**config.mk**
```make
export PLATFORM = asap7
export DESIGN_NAME = clk_div_multi
export DESIGN_NICKNAME = d
export VERILOG_FILES = /design/src/rtl/clk_div_multi.sv
export SDC_FILE = /design/constraint.sdc
export NUM_CORES = 1
export LEC_CHECK = 0
export CAP_MARGIN = 20
export CORE_UTILIZATION = 35
export CORNER = BC
export DETAILED_ROUTE_END_ITERATION = 7
export DONT_BUFFER_PORTS = 1
export PLACE_DENSITY = 0.59
export SKIP_LAST_GASP = 1
export SYNTH_ARGS = -nofsm -noshare
export SYNTH_HDL_FRONTEND = slang
export SYNTH_SLANG_ARGS = --single-unit
export TNS_END_PERCENT = 30
```
**constraint.sdc**
```tcl
# times in ps, capacitances in fF
create_clock -name clk -period 490 [get_ports clk]
set_input_delay 49 -clock clk [delete_from_list [all_inputs] [get_ports clk]]
set_output_delay 49 -clock clk [all_outputs]
set_load 1 [all_outputs]
```
**src/rtl/clk_div_multi.sv**
```systemverilog
// Multi-channel programmable clock divider / tick generator.
// Ports: clk, rst_n, [sync], en, clr, div_ld, div_in -> tick, sq.
//
// Each channel counts enabled cycles up to its active divisor. At the
// terminal count it emits a one-cycle tick and toggles its square
// output. A divisor of 0 behaves like 1.
//
// New divisors are staged in a pending register. While running, a staged
// value takes effect only at the wrap, so the current period always
// finishes with the old divisor. While paused, it takes effect on the
// next edge.
//
// Optional feature, guarded by the macro CLK_DIV_SYNC_EN: adds a `sync`
// input that clears every channel at once. It also applies any staged
// divisor, so channels with equal divisors tick in phase afterwards.
module clk_div_multi #(
  parameter int NUM_CH  = 2,
  parameter int CNT_W   = 20,
  parameter int DEF_DIV = 500000
) (
  input  logic                    clk,
  input  logic                    rst_n,
`ifdef CLK_DIV_SYNC_EN
  input  logic                    sync,
`endif
  input  logic [NUM_CH-1:0]       en,
  input  logic [NUM_CH-1:0]       clr,
  input  logic [NUM_CH-1:0]       div_ld,
  input  logic [NUM_CH*CNT_W-1:0] div_in,
  output logic [NUM_CH-1:0]       tick,
  output logic [NUM_CH-1:0]       sq
);

  localparam logic [CNT_W-1:0] DEF = CNT_W'(DEF_DIV);
  localparam logic [CNT_W-1:0] ONE = CNT_W'(1);

  logic [NUM_CH-1:0][CNT_W-1:0] cnt_q, cnt_d;
  logic [NUM_CH-1:0][CNT_W-1:0] div_q, div_d;
  logic [NUM_CH-1:0][CNT_W-1:0] pend_q, pend_d;
  logic [NUM_CH-1:0][CNT_W-1:0] lim;
  logic [NUM_CH-1:0]            pv_q, pv_d;
  logic [NUM_CH-1:0]            tick_q, tick_d;
  logic [NUM_CH-1:0]            sq_q, sq_d;
  logic [NUM_CH-1:0]            term;
  logic [NUM_CH-1:0]            apply;
  logic                         sync_all;

`ifdef CLK_DIV_SYNC_EN
  assign sync_all = sync;
`else
  assign sync_all = 1'b0;
`endif

  // Terminal count is eff_div-1. The >= compare matters only if a smaller
  // divisor is applied while paused with cnt already past the new end.
  // In that case the period ends at once instead of counting through the
  // whole counter range.
  always_comb begin
    lim  = '0;
    term = '0;
    for (int k = 0; k < NUM_CH; k++) begin
      lim[k]  = (div_q[k] == '0) ? '0 : div_q[k] - ONE;
      term[k] = (cnt_q[k] >= lim[k]);
    end
  end

  // A staged divisor is applied on sync, when paused, or at the wrap.
  // A load in the same cycle is staged after the apply, so it waits for
  // the next opportunity.
  always_comb begin
    cnt_d  = cnt_q;
    div_d  = div_q;
    pend_d = pend_q;
    pv_d   = pv_q;
    sq_d   = sq_q;
    tick_d = '0;
    apply  = '0;
    for (int k = 0; k < NUM_CH; k++) begin
      apply[k] = pv_q[k] &
                 (sync_all | (~clr[k] & (~en[k] | term[k])));

      if (sync_all | clr[k]) begin
        cnt_d[k] = '0;
        sq_d[k]  = 1'b0;
      end else if (en[k]) begin
        if (term[k]) begin
          cnt_d[k]  = '0;
          tick_d[k] = 1'b1;
          sq_d[k]   = ~sq_q[k];
        end else begin
          cnt_d[k] = cnt_q[k] + ONE;
        end
      end

      if (apply[k]) begin
        div_d[k] = pend_q[k];
        pv_d[k]  = 1'b0;
      end

      if (div_ld[k]) begin
        pend_d[k] = div_in[k*CNT_W +: CNT_W];
        pv_d[k]   = 1'b1;
      end
    end
  end

  always_ff @(posedge clk or negedge rst_n) begin
    if (!rst_n) begin
      cnt_q  <= '0;
      div_q  <= {NUM_CH{DEF}};
      pend_q <= '0;
      pv_q   <= '0;
      tick_q <= '0;
      sq_q   <= '0;
    end else begin
      cnt_q  <= cnt_d;
      div_q  <= div_d;
      pend_q <= pend_d;
      pv_q   <= pv_d;
      tick_q <= tick_d;
      sq_q   <= sq_d;
    end
  end

  assign tick = tick_q;
  assign sq   = sq_q;

endmodule
```
* Yosys cells after proc, flatten, opt, wreduce, memory -nomap -nowiden
Index checks and enable logic that the tools add are counted.
** Word-level totals
- Register bits after elaboration :: 126
- Input bits :: 48
- Logic and storage cells :: 63
- Output and inout port bits :: 4
** Operators by class
- Bitwise logic cells :: 12
- Magnitude comparators :: 2
- Muxes and demuxes :: 24
- Add/sub/neg operators :: 4
- Reduce and logical (&&, ||, !) cells :: 10
** Operators by type and width (number)
- $mux 20 :: 8
- $add 20x1->20 const B :: 2
- $ge 20x20->1 :: 2
- $logic_not 20->1 :: 2
- $sub 20x1->20 const B :: 2
- $mux 1 :: 16
- $reduce_bool 2->1 :: 6
- $not 1->1 :: 6
- $and 1x1->1 :: 4
- $reduce_and 2->1 :: 2
- $or 1x1->1 :: 2

* Logic depth before layout (Yosys ltp)
Gate-level depths: netlist (run 1).
- Depth after elaboration :: 8
- Depth in mapped cells :: 14
- Mapped depth without buffers :: 10

* Worst setup path after synthesis (run 1)
Ideal clock, no wire load.
- Path type :: register to register
- Start :: register div_q[25] in the netlist's numbering
- End :: register div_q[27] in the netlist's numbering
- Cell stages (with the launch flop) :: 13
- Path buffers :: 2
- Library setup time :: 15.7 ps
- Setup slack :: 146.6 ps
- Data arrival time :: 327.7 ps
- Clock period less this slack :: 343.4 ps
- Path through :: DFFASRHQNx1 -> AND3x1 -> BUFx3 -> AND4x1 -> OR2x2 -> AND5x1 -> OA31x2 -> AO221x1 -> AOI211x1 -> OA211x2 -> OR3x2 -> BUFx12f -> AOI22x1
** Between the ends
- Longest elaborated chain between the ends :: 6
** Ends and longest elaborated chain
- start, declared :: line 38 : logic [NUM_CH-1:0][CNT_W-1:0] div_q, div_d;
- start signal, assigned :: line 110 : div_q <= {NUM_CH{DEF}};
- start signal, assigned :: line 117 : div_q <= div_d;
- $sub 20x1->20 or $logic_not 20->1 (tied branches) :: line 62 : lim[k] = (div_q[k] == '0) ? '0 : div_q[k] - ONE;
- $mux 20 (*) :: line 62
- $ge 20x20->1 (*) :: line 63 : term[k] = (cnt_q[k] >= lim[k]);
- $or 1x1->1 (*) :: line 80 : (sync_all | (~clr[k] & (~en[k] | term[k])));
- $and 1x1->1 (*) :: line 80
- $and 1x1->1 (*) :: line 79 : apply[k] = pv_q[k] &
Mark *: on every way between the ends. The rest lies on a longest branch, timed or not.
A chain may end at the register's enable or synchronous reset.

* Worst setup path in the final report (run 1)
- Start :: register div_q[27] in the netlist's numbering
- End :: register div_q[30] in the netlist's numbering
The elaborated chain is that of the path after synthesis.

==> results of run 1 <==
## critical path, stage by stage (launching register included)
cell and delay (ps):
DFFASRHQNx1 57, AND3x1 49, NAND2x2 22, OR4x1 48, NAND3x1 19, OA31x2 25
AO221x1 19, AOI211x1 16, OA21x2 23, NAND2x1 86, AOI22x1 24
## final cells by class
cell class	count	area, µm²
flip-flops and latches	126	47.76
clock inverters	8	0.6853
tie cells	126	5.511
clock buffers	23	4.272
well taps	136	3.966
fillers	1640	202.7
repair buffers	98	7.261
inverters	63	2.756
multi-input cells	603	64.20
## per-stage QoR
step	area [µm²]	hold slack (ps)	worst slack (ps)
floorplan	125.4	23.21	146.6
global placement	124.3	40.19	91.74
detailed placement	124.3	40.09	87.69
CTS	136.1	0.0009437	79.17
global route	136.4	0.2896	62.58
finish	136.4	1.800	70.99
## kinds of logic after synthesis
group	after synthesis	synth area share, %
adders and majority gates	4	0.4376
other	1	0.03647
DFF	126	39.82
xor gates and xnor gates	33	4.437
buffers and inverters	123	6.613
AOI/OAI and AO/OA	236	22.61
and+or+nand+nor	330	26.04
## path summary, 6_finish.rpt
kind,endpoint
max in group asynchronous,div_q[5]
min in group clk,sq[1]
worst min-delay path,tick[0]
worst max-delay path,div_q[30]
worst max register to register,div_q[30]
worst min register to register,div_q[10]
## synth_stat cells, types with 10 or more instances
cell type / count
INVx1: 63
AO21x1: 73
DFFASRHQNx1: 126
BUFx2: 45
AND2x2: 52
AOI21x1: 27
AOI22x1: 25
NOR2x1: 63
AND3x1: 63
AND4x1: 23
XNOR2x2: 26
OAI21x1: 20
OA21x2: 42
OR3x1: 32
OR2x2: 20
NAND2x1: 39
AOI211x1: 10
## power by group through the flow
| stage | Sequential [µW] | Clock [µW] | Combinational [µW] |
|---|---|---|---|
| global route | 403 | 437 | 239 |
| global placement | 405 | 0 | 192 |
| floorplan | 376 | 0 | 224 |
| finish | 399 | 418 | 227 |
| CTS | 400 | 422 | 226 |
| detailed placement | 405 | 0 | 192 |
## sequential cells by signal (all words and copies together), names as in the netlist
register / cells
sq: 2
cnt_q: 40
tick: 2
div_q: 40
pv_q: 2
pend_q: 40
## metal layers
metal | GRT usage, % | vias up | share of wire (%)
M1 | - | 3231 | -
M2 | 14.58 | 4761 | 39
M3 | 14.55 | 285 | 53
M4 | 2.362 | 49 | 6.0
M5 | 1.981 | 0 | 2.4
M6 | 0 | 0 | 0
M7 | 0 | - | 0
==> results.json, run 1 <==
{
  "root_buffer": "BUFx4",
  "status": "finished clean",
  "drcViolationCount": 0,
  "htree_levels": 4,
  "cts_tree": "built",
  "die_height_um": 20.51,
  "vias": 8326,
  "hold_violations": 0,
  "die-area_um2": 420.7,
  "boundaryPins": 52,
  "synth_cell_types": 47,
  "track_usage_pct": 6.883,
  "final_net_count": 1083,
  "yosysSeqAreaShare_pct": 39.82,
  "rr_worst_depth": 10,
  "yosys_warnings": 1,
  "grt_start_max_net_pins": 127,
  "cts_hold_buf": 93,
  "setup.worst_path.start": "div_q[27]",
  "total_power_uw": 1045,
  "rsz0062_at_grt": "no",
  "syn_inst": 853,
  "start_util_pct": 35.37,
  "first_pass_iters": 4,
  "crit_fanout": 20,
  "period_share_pct": 85.51,
  "grt-ovfl-total": 0,
  "fmax_mhz": 2387,
  "tns_ps": 0,
  "fin_util_pct": 40.23,
  "worstPathRequired_ps": 540,
  "gp_congestion": 0.5588,
  "cts_inserted_buffers": 17,
  "layout_common_cells": "DFFASRHQNx1 (126), TIEHIx1 (126), BUFx2 (98)",
  "drtIter0Drc": 192,
  "routed_wl_mm": 2.311,
  "synth_area_leader_cell": "DFFASRHQNx1",
  "synthToLayoutAreaGrowth_pct": 13.74,
  "p_leak_uw": 0.06790,
  "die_w_um": 20.51,
  "post-cts-setup-buffer-count": 0,
  "synthArstFlopShare_pct": 100.0,
  "drtAntennaViolNets": 0,
  "post-route-min-period_ps": 419.0,
  "routed_via_density": 7.038,
  "crit_arrival_ps": 469,
  "synth_top_area_share_pct": 39.82,
  "internal_power_uw": 703.9,
  "critical_path.startpoint_type": "flop",
  "p_sw_share_pct": 32.62,
  "worst_slew_pin_slew_ps": 199.4,
  "rows": 68,
  "core_um2": 339.1,
  "route.m3.wl_mm": 1.217,
  "wl_m2_um": 898,
  "pwr-share-clk_pct": 40.1,
  "synth-seq-cells": 126,
  "clockBufferDepth": 2,
  "first_global_vias": 7727,
  "final_cells": 1183,
  "drv_slew": 0,
  "dp_cells": 1055,
  "grt_first_pass_wirelength_mm": 3.698,
  "ys.flop_type": "DFFASRHQNx1",
  "hp-class": "in -> async",
  "setup.worst_path.class": "reg -> reg",
  "drive_gt1_share_pct": 29.61,
  "powerDensity_nw_per_um2": 7658,
  "max_slew_margin_pct": 37.68,
  "reg2reg_from": "div_q[27]",
  "rrSetupSlack_ps": 71,
  "p_comb_share_pct": 21.8,
  "p_switching_uw": 340.7,
  "fin_worst_skew_ps": 7.097,
  "peakVddDrop_mv": 2.435,
  "yosys-top-cells-area": "DFFASRHQNx1 (40%), AO21x1 (5.3%), AND3x1 (4.6%)",
  "wire_per_inst_um": 1.954,
  "finalSetupViolCount": 0,
  "numPortBuffers": 0,
  "clkLatencyLatePin_ps": 66,
  "hpwl_mm": 1.562,
  "mappedNetlistArea_um2": 119.9,
  "num_antenna_cells": 0,
  "routed-wl-m4_um": 138,
  "p_seq_share_pct": 38.2,
  "syn_area_per_cell_um2": 0.1406,
  "maxCapViolCount": 0,
  "clock_sinks": 126,
  "endpoint_kind": "flop",
  "path_clk_slew_ps": 12
}
Note: power is estimated with default switching activity, not from simulation.
==> run 2: changes to the inputs <==
==> constraint.sdc (replaced) <==
# times in ps, capacitances in fF
create_clock -name clk -period 495 [get_ports clk]
set_input_delay 49.5 -clock clk [delete_from_list [all_inputs] [get_ports clk]]
set_output_delay 49.5 -clock clk [all_outputs]
set_load 1 [all_outputs]
==> run 2 against run 1 <==
Non-clock buffer count down 2. Hold slack barely moved. Largest cell class unchanged. Worst setup slack improved by 18 ps. Flip-flop and latch count unchanged. Combinational power shrank 2%. Critical path type unchanged. Register-to-register slack gained 18 ps. Die area unchanged. Sequential share of layout area hardly changed. Global-route usage shrank 0.069 points.
==> results.json, run 2 (same netlist as run 1, synthesis figures left out) <==
{
  "status": "finished clean",
  "drv_slew": 0,
  "crit_fanout": 20,
  "routed_via_density": 6.956,
  "rsz0062_at_grt": "no",
  "multi_input_area_um2": 64.20,
  "fmax_mhz": 2464,
  "max_slew_margin_pct": 32.02,
  "register_area_um2": 47.76,
  "reg2reg_from": "div_q[25]",
  "whs_ps": 1.765,
  "hold_violations": 0,
  "hp-class": "in -> async",
  "grt_start_max_net_pins": 103,
  "final_cells": 1181,
  "numPortBuffers": 0,
  "finalSetupViolCount": 0,
  "die_height_um": 20.51,
  "drtIter0Drc": 232,
  "root_buffer": "BUFx4",
  "reg2reg_to": "div_q[31]",
  "vias": 8215,
  "drive_gt1_share_pct": 29.47,
  "grt-ovfl-total": 0,
  "routed-wl-m4_um": 145,
  "post-cts-setup-buffer-count": 0,
  "boundaryPins": 52,
  "core_um2": 339.1,
  "p_leak_uw": 0.06798,
  "first_pass_iters": 3,
  "tns_ps": 0,
  "path_cells": "AND3x1, NAND2x2, OR4x1, NAND3x1, OA31x2, AO221x1, AOI211x1, OA211x2, OR3x2, AOI22x1",
  "drcViolationCount": 0,
  "wl_m2_um": 886,
  "post-route-min-period_ps": 405.8,
  "grt_first_pass_wirelength_mm": 3.657,
  "route.m3.wl_mm": 1.191,
  "total_power_uw": 1035,
  "endpoint_kind": "flop",
  "track_usage_pct": 6.814,
  "rows": 68,
  "htree_levels": 4,
  "gp_congestion": 0.5639,
  "rrSetupSlack_ps": 89,
  "routed_wl_mm": 2.274,
  "worst_slew_pin_slew_ps": 217.5,
  "clock_sinks": 126,
  "powerDensity_nw_per_um2": 7575,
  "wire_per_inst_um": 1.925,
  "clkLatencyLatePin_ps": 63,
  "crit_arrival_ps": 451,
  "layout_common_cells": "DFFASRHQNx1 (126), TIEHIx1 (126), BUFx2 (92)",
  "fill_cells": 1638,
  "critPathSlowestCell": "OR3x2",
  "rr_worst_depth": 10,
  "path_clk_slew_ps": 12,
  "first_global_vias": 7492,
  "cpPeakStageDelay_ps": 62,
  "period_share_pct": 81.99,
  "drtAntennaViolNets": 0,
  "die_w_um": 20.51,
  "maxCapViolCount": 0,
  "dp_cells": 1057,
  "setup.worst_path.class": "reg -> reg",
  "die-area_um2": 420.7,
  "clockBufferDepth": 2,
  "synthToLayoutAreaGrowth_pct": 13.90,
  "hpwl_mm": 1.563,
  "start_util_pct": 35.37,
  "worstPathRequired_ps": 540,
  "num_antenna_cells": 0,
  "cts_tree": "built",
  "peakVddDrop_mv": 2.680,
  "top_regs": "cnt_q (40), div_q (40), pend_q (40)",
  "cts_inserted_buffers": 17,
  "critical_path.startpoint_type": "flop",
  "dp_slack_ps": 98.19,
  "final_net_count": 1081,
  "fin_ws_ps": 89.16,
  "fin_worst_skew_ps": 5.157
}
run 2: cell count changes in the layout (fill, tap and decap cells not counted):
cell and delta:
BUFx2 -6, INVx5 +3, BUFx3 +2, INVx4 -2, CKINVDCx5p33 +1
run 2: through the flow:
step	util [%]	instance area, µm²
finish	40.29	136.6
global route	40.29	136.6
detailed placement	36.70	124.5
floorplan	-	125.4
CTS	40.22	136.4
global placement	36.70	124.5
run 2: layer usage:
metal  vias to the layer above  track usage, %  share of wire [%]
M1                        3227               -                  -
M2                        4644           14.78                 39
M3                         298           14.31                 52
M4                          46           2.230                6.4
M5                           0           1.815                2.2
M6                           0               0                  0
M7                           -               0                  0
run 2: area by class of cell:
type,count,area share [%]
well taps,136,2.903
repair buffers,96,5.230
multi-input cells,603,47.00
clock buffers,21,3.021
inverters,63,2.017
flip-flops and latches,126,34.97
tie cells,126,4.035
clock inverters,10,0.8325
run 2: repair_timing:
item                                   CTS  global route
setup endpoints to repair                0             0
hold buffers                            90             3
endpoints found under the hold margin  151             4
run 2: power by group:
| part | internal (µW) | total (µW) | leakage (µW) | switching, µW |
|---|---|---|---|---|
| Combinational | 118 | 222 | 0.0492 | 104 |
| Clock | 245 | 417 | 0.00461 | 172 |
| Sequential | 331 | 396 | 0.0142 | 64.3 |
run 2: worst max-delay path by stage:
stage | cells after the start | to | slack (ps) | startpoint
global placement | 10 | div_q[30] | 103 | div_q[25]
detailed placement | 10 | div_q[30] | 98 | div_q[25]
global route | 10 | div_q[31] | 84 | div_q[25]
finish | 10 | div_q[31] | 89 | div_q[25]
CTS | 10 | div_q[31] | 95 | div_q[25]
floorplan | 12 | div_q[27] | 152 | div_q[25]
run 2: critical path: cells and delay by family (launching register included):
kind | cells | cell delay, ps
compound gates | 5 | 120
flops | 1 | 56
simple gates | 5 | 201
==> run 3: changes to the inputs <==
==> constraint.sdc (replaced) <==
# times in ps, capacitances in fF
create_clock -name clk -period 418 [get_ports clk]
set_input_delay 41.8 -clock clk [delete_from_list [all_inputs] [get_ports clk]]
set_output_delay 41.8 -clock clk [all_outputs]
set_load 1 [all_outputs]
==> run 3 against run 2 <==
Via count is 2.9% higher. Maximum frequency is 2.4% higher. Register-to-register slack worse by 67 ps. Hold slack better by 2.1 ps. Design area is 3.1% higher. Worst setup slack worse by 67 ps. Sequential share of layout area is 1.1 points lower. Clock power is 24% higher.
==> results.json, run 3 (same netlist as run 1, synthesis figures left out) <==
{
  "critPathSlowestCell": "DFFASRHQNx1",
  "die_height_um": 20.51,
  "worst_slew_pin_slew_ps": 249.3,
  "reg2reg_to": "div_q[36]",
  "drv_slew": 0,
  "clkLatencyLatePin_ps": 63,
  "period_share_pct": 94.80,
  "cpLargestDelayFamily": "simple AND/OR/NAND/NOR gates",
  "rows": 68,
  "dp_cells": 1073,
  "synthToLayoutAreaGrowth_pct": 17.44,
  "cpPeakStageDelay_ps": 54,
  "grt_first_pass_wirelength_mm": 3.785,
  "fin_util_pct": 41.54,
  "first_global_vias": 7738,
  "p_switching_uw": 418.2,
  "top_regs": "cnt_q (40), div_q (40), pend_q (40)",
  "rsz0062_at_grt": "no",
  "gp_congestion": 0.5780,
  "max_slew_margin_pct": 22.10,
  "p_leak_uw": 0.07098,
  "crit_arrival_ps": 442,
  "start_util_pct": 35.37,
  "rrSetupSlack_ps": 22,
  "whs_ps": 3.885,
  "boundaryPins": 52,
  "drcViolationCount": 0,
  "worstPathRequired_ps": 464,
  "numPortBuffers": 0,
  "num_antenna_cells": 0,
  "status": "finished clean",
  "min_from": "div_in[38]",
  "clock_sinks": 126,
  "grt-ovfl-total": 0,
  "path_cells": "AND3x1, NAND2x2, OR4x1, NAND3x1, OA31x2, AO221x1, AOI211x1, OA211x2, OR3x2, BUFx3, AOI22x1",
  "grt_start_max_net_pins": 120,
  "die-area_um2": 420.7,
  "final_net_count": 1132,
  "hp-class": "in -> reg",
  "pwr-share-clk_pct": 40.5,
  "post-route-min-period_ps": 396.3,
  "first_pass_iters": 4,
  "track_usage_pct": 7.088,
  "drtAntennaViolNets": 0,
  "root_buffer": "BUFx4",
  "vias": 8455,
  "final_cells": 1233,
  "fin_worst_skew_ps": 3.657,
  "rr_worst_depth": 11,
  "fmax_mhz": 2524,
  "maxCapViolCount": 0,
  "drtIter0Drc": 229,
  "hold_path_end": "pend_q[38]",
  "reg2reg_from": "div_q[26]",
  "powerDensity_nw_per_um2": 9078,
  "post-cts-setup-buffer-count": 0,
  "hold_depth": 3,
  "p_comb_share_pct": 24.5,
  "endpoint_kind": "flop",
  "peakVddDrop_mv": 2.681,
  "path_clk_slew_ps": 12,
  "finalSetupViolCount": 0,
  "cp_num_buf_inv": 1,
  "core_um2": 339.1,
  "routed_via_density": 6.857,
  "p_seq_share_pct": 35.0,
  "setup.worst_path.class": "reg -> reg",
  "crit_fanout": 12,
  "cts_inserted_buffers": 17,
  "layout_common_cells": "BUFx2 (127), DFFASRHQNx1 (126), TIEHIx1 (126)",
  "routed_wl_mm": 2.383,
  "htree_levels": 4,
  "p_sw_share_pct": 32.70,
  "internal_power_uw": 860.5,
  "wire_per_inst_um": 1.933,
  "drive_gt1_share_pct": 32.82,
  "clockBufferDepth": 2,
  "critical_path.startpoint_type": "flop",
  "hold_violations": 0,
  "cts_tree": "built",
  "die_w_um": 20.51,
  "hpwl_mm": 1.605,
  "final_common_cell": "BUFx2",
  "tns_ps": 0
}
-- run 3: changes by cell type in the layout (fill, tap and decap cells not counted), sizes merged --
cell,previous run,this run
BUF,117,169
-- run 3: cell type report --
| class | count | area [µm²] |
|---|---|---|
| fillers | 1667 | 198.2 |
| multi-input cells | 603 | 64.20 |
| flip-flops and latches | 126 | 47.76 |
| repair buffers | 147 | 11.15 |
| tie cells | 126 | 5.511 |
| clock buffers | 22 | 4.418 |
| well taps | 136 | 3.966 |
| inverters | 63 | 2.756 |
| clock inverters | 10 | 1.094 |
-- run 3: per-layer routing --
layer	GRT usage, %	vias up	routed length (µm)
M6	0	0	0
M3	15.03	294	1249
M1	-	3328	-
M4	2.126	51	134
M2	15.35	4782	938
M5	1.923	0	60
M7	0	-	0
-- run 3: what timing repair did --
item | CTS | global route
hold endpoints to repair | 189 | 4
hold buffers | 124 | 4
endpoints found under the setup margin | 0 | 0
-- run 3: per-stage QoR --
stage               area [µm²]  setup WS [ps]  total power, µW
CTS                      140.6          25.08             1284
floorplan                125.4          74.61            702.8
finish                   140.9          21.73             1279
global placement         125.9          33.77            715.5
global route             140.9          11.56             1320
detailed placement       125.9          30.02            717.0
-- run 3: worst max path at each step --
stage,from,end,slack [ps],depth (start not counted)
after floorplan,div_q[25],div_q[27],75,12
after global placement,div_q[26],div_q[36],34,11
after detailed placement,div_q[26],div_q[39],30,11
after CTS,div_q[26],div_q[39],25,11
after global routing,div_q[26],div_q[37],12,11
final,div_q[26],div_q[36],22,11
-- run 3: worst register-to-register path, stage by stage, from the launching register on --
cell	delay (ps)
DFFASRHQNx1	54
AND3x1	51
NAND2x2	24
OR4x1	48
NAND3x1	21
OA31x2	25
AO221x1	20
AOI211x1	16
OA211x2	32
OR3x2	43
BUFx3	31
AOI22x1	16
-- run 3: power groups by stage --
| stage | clock (µW) | combinational [µW] | sequential (µW) |
|---|---|---|---|
| floorplan | 0 | 263 | 440 |
| global placement | 0 | 261 | 454 |
| detailed placement | 0 | 262 | 455 |
| CTS | 525 | 312 | 448 |
| global route | 541 | 328 | 451 |
| finish | 518 | 313 | 447 |
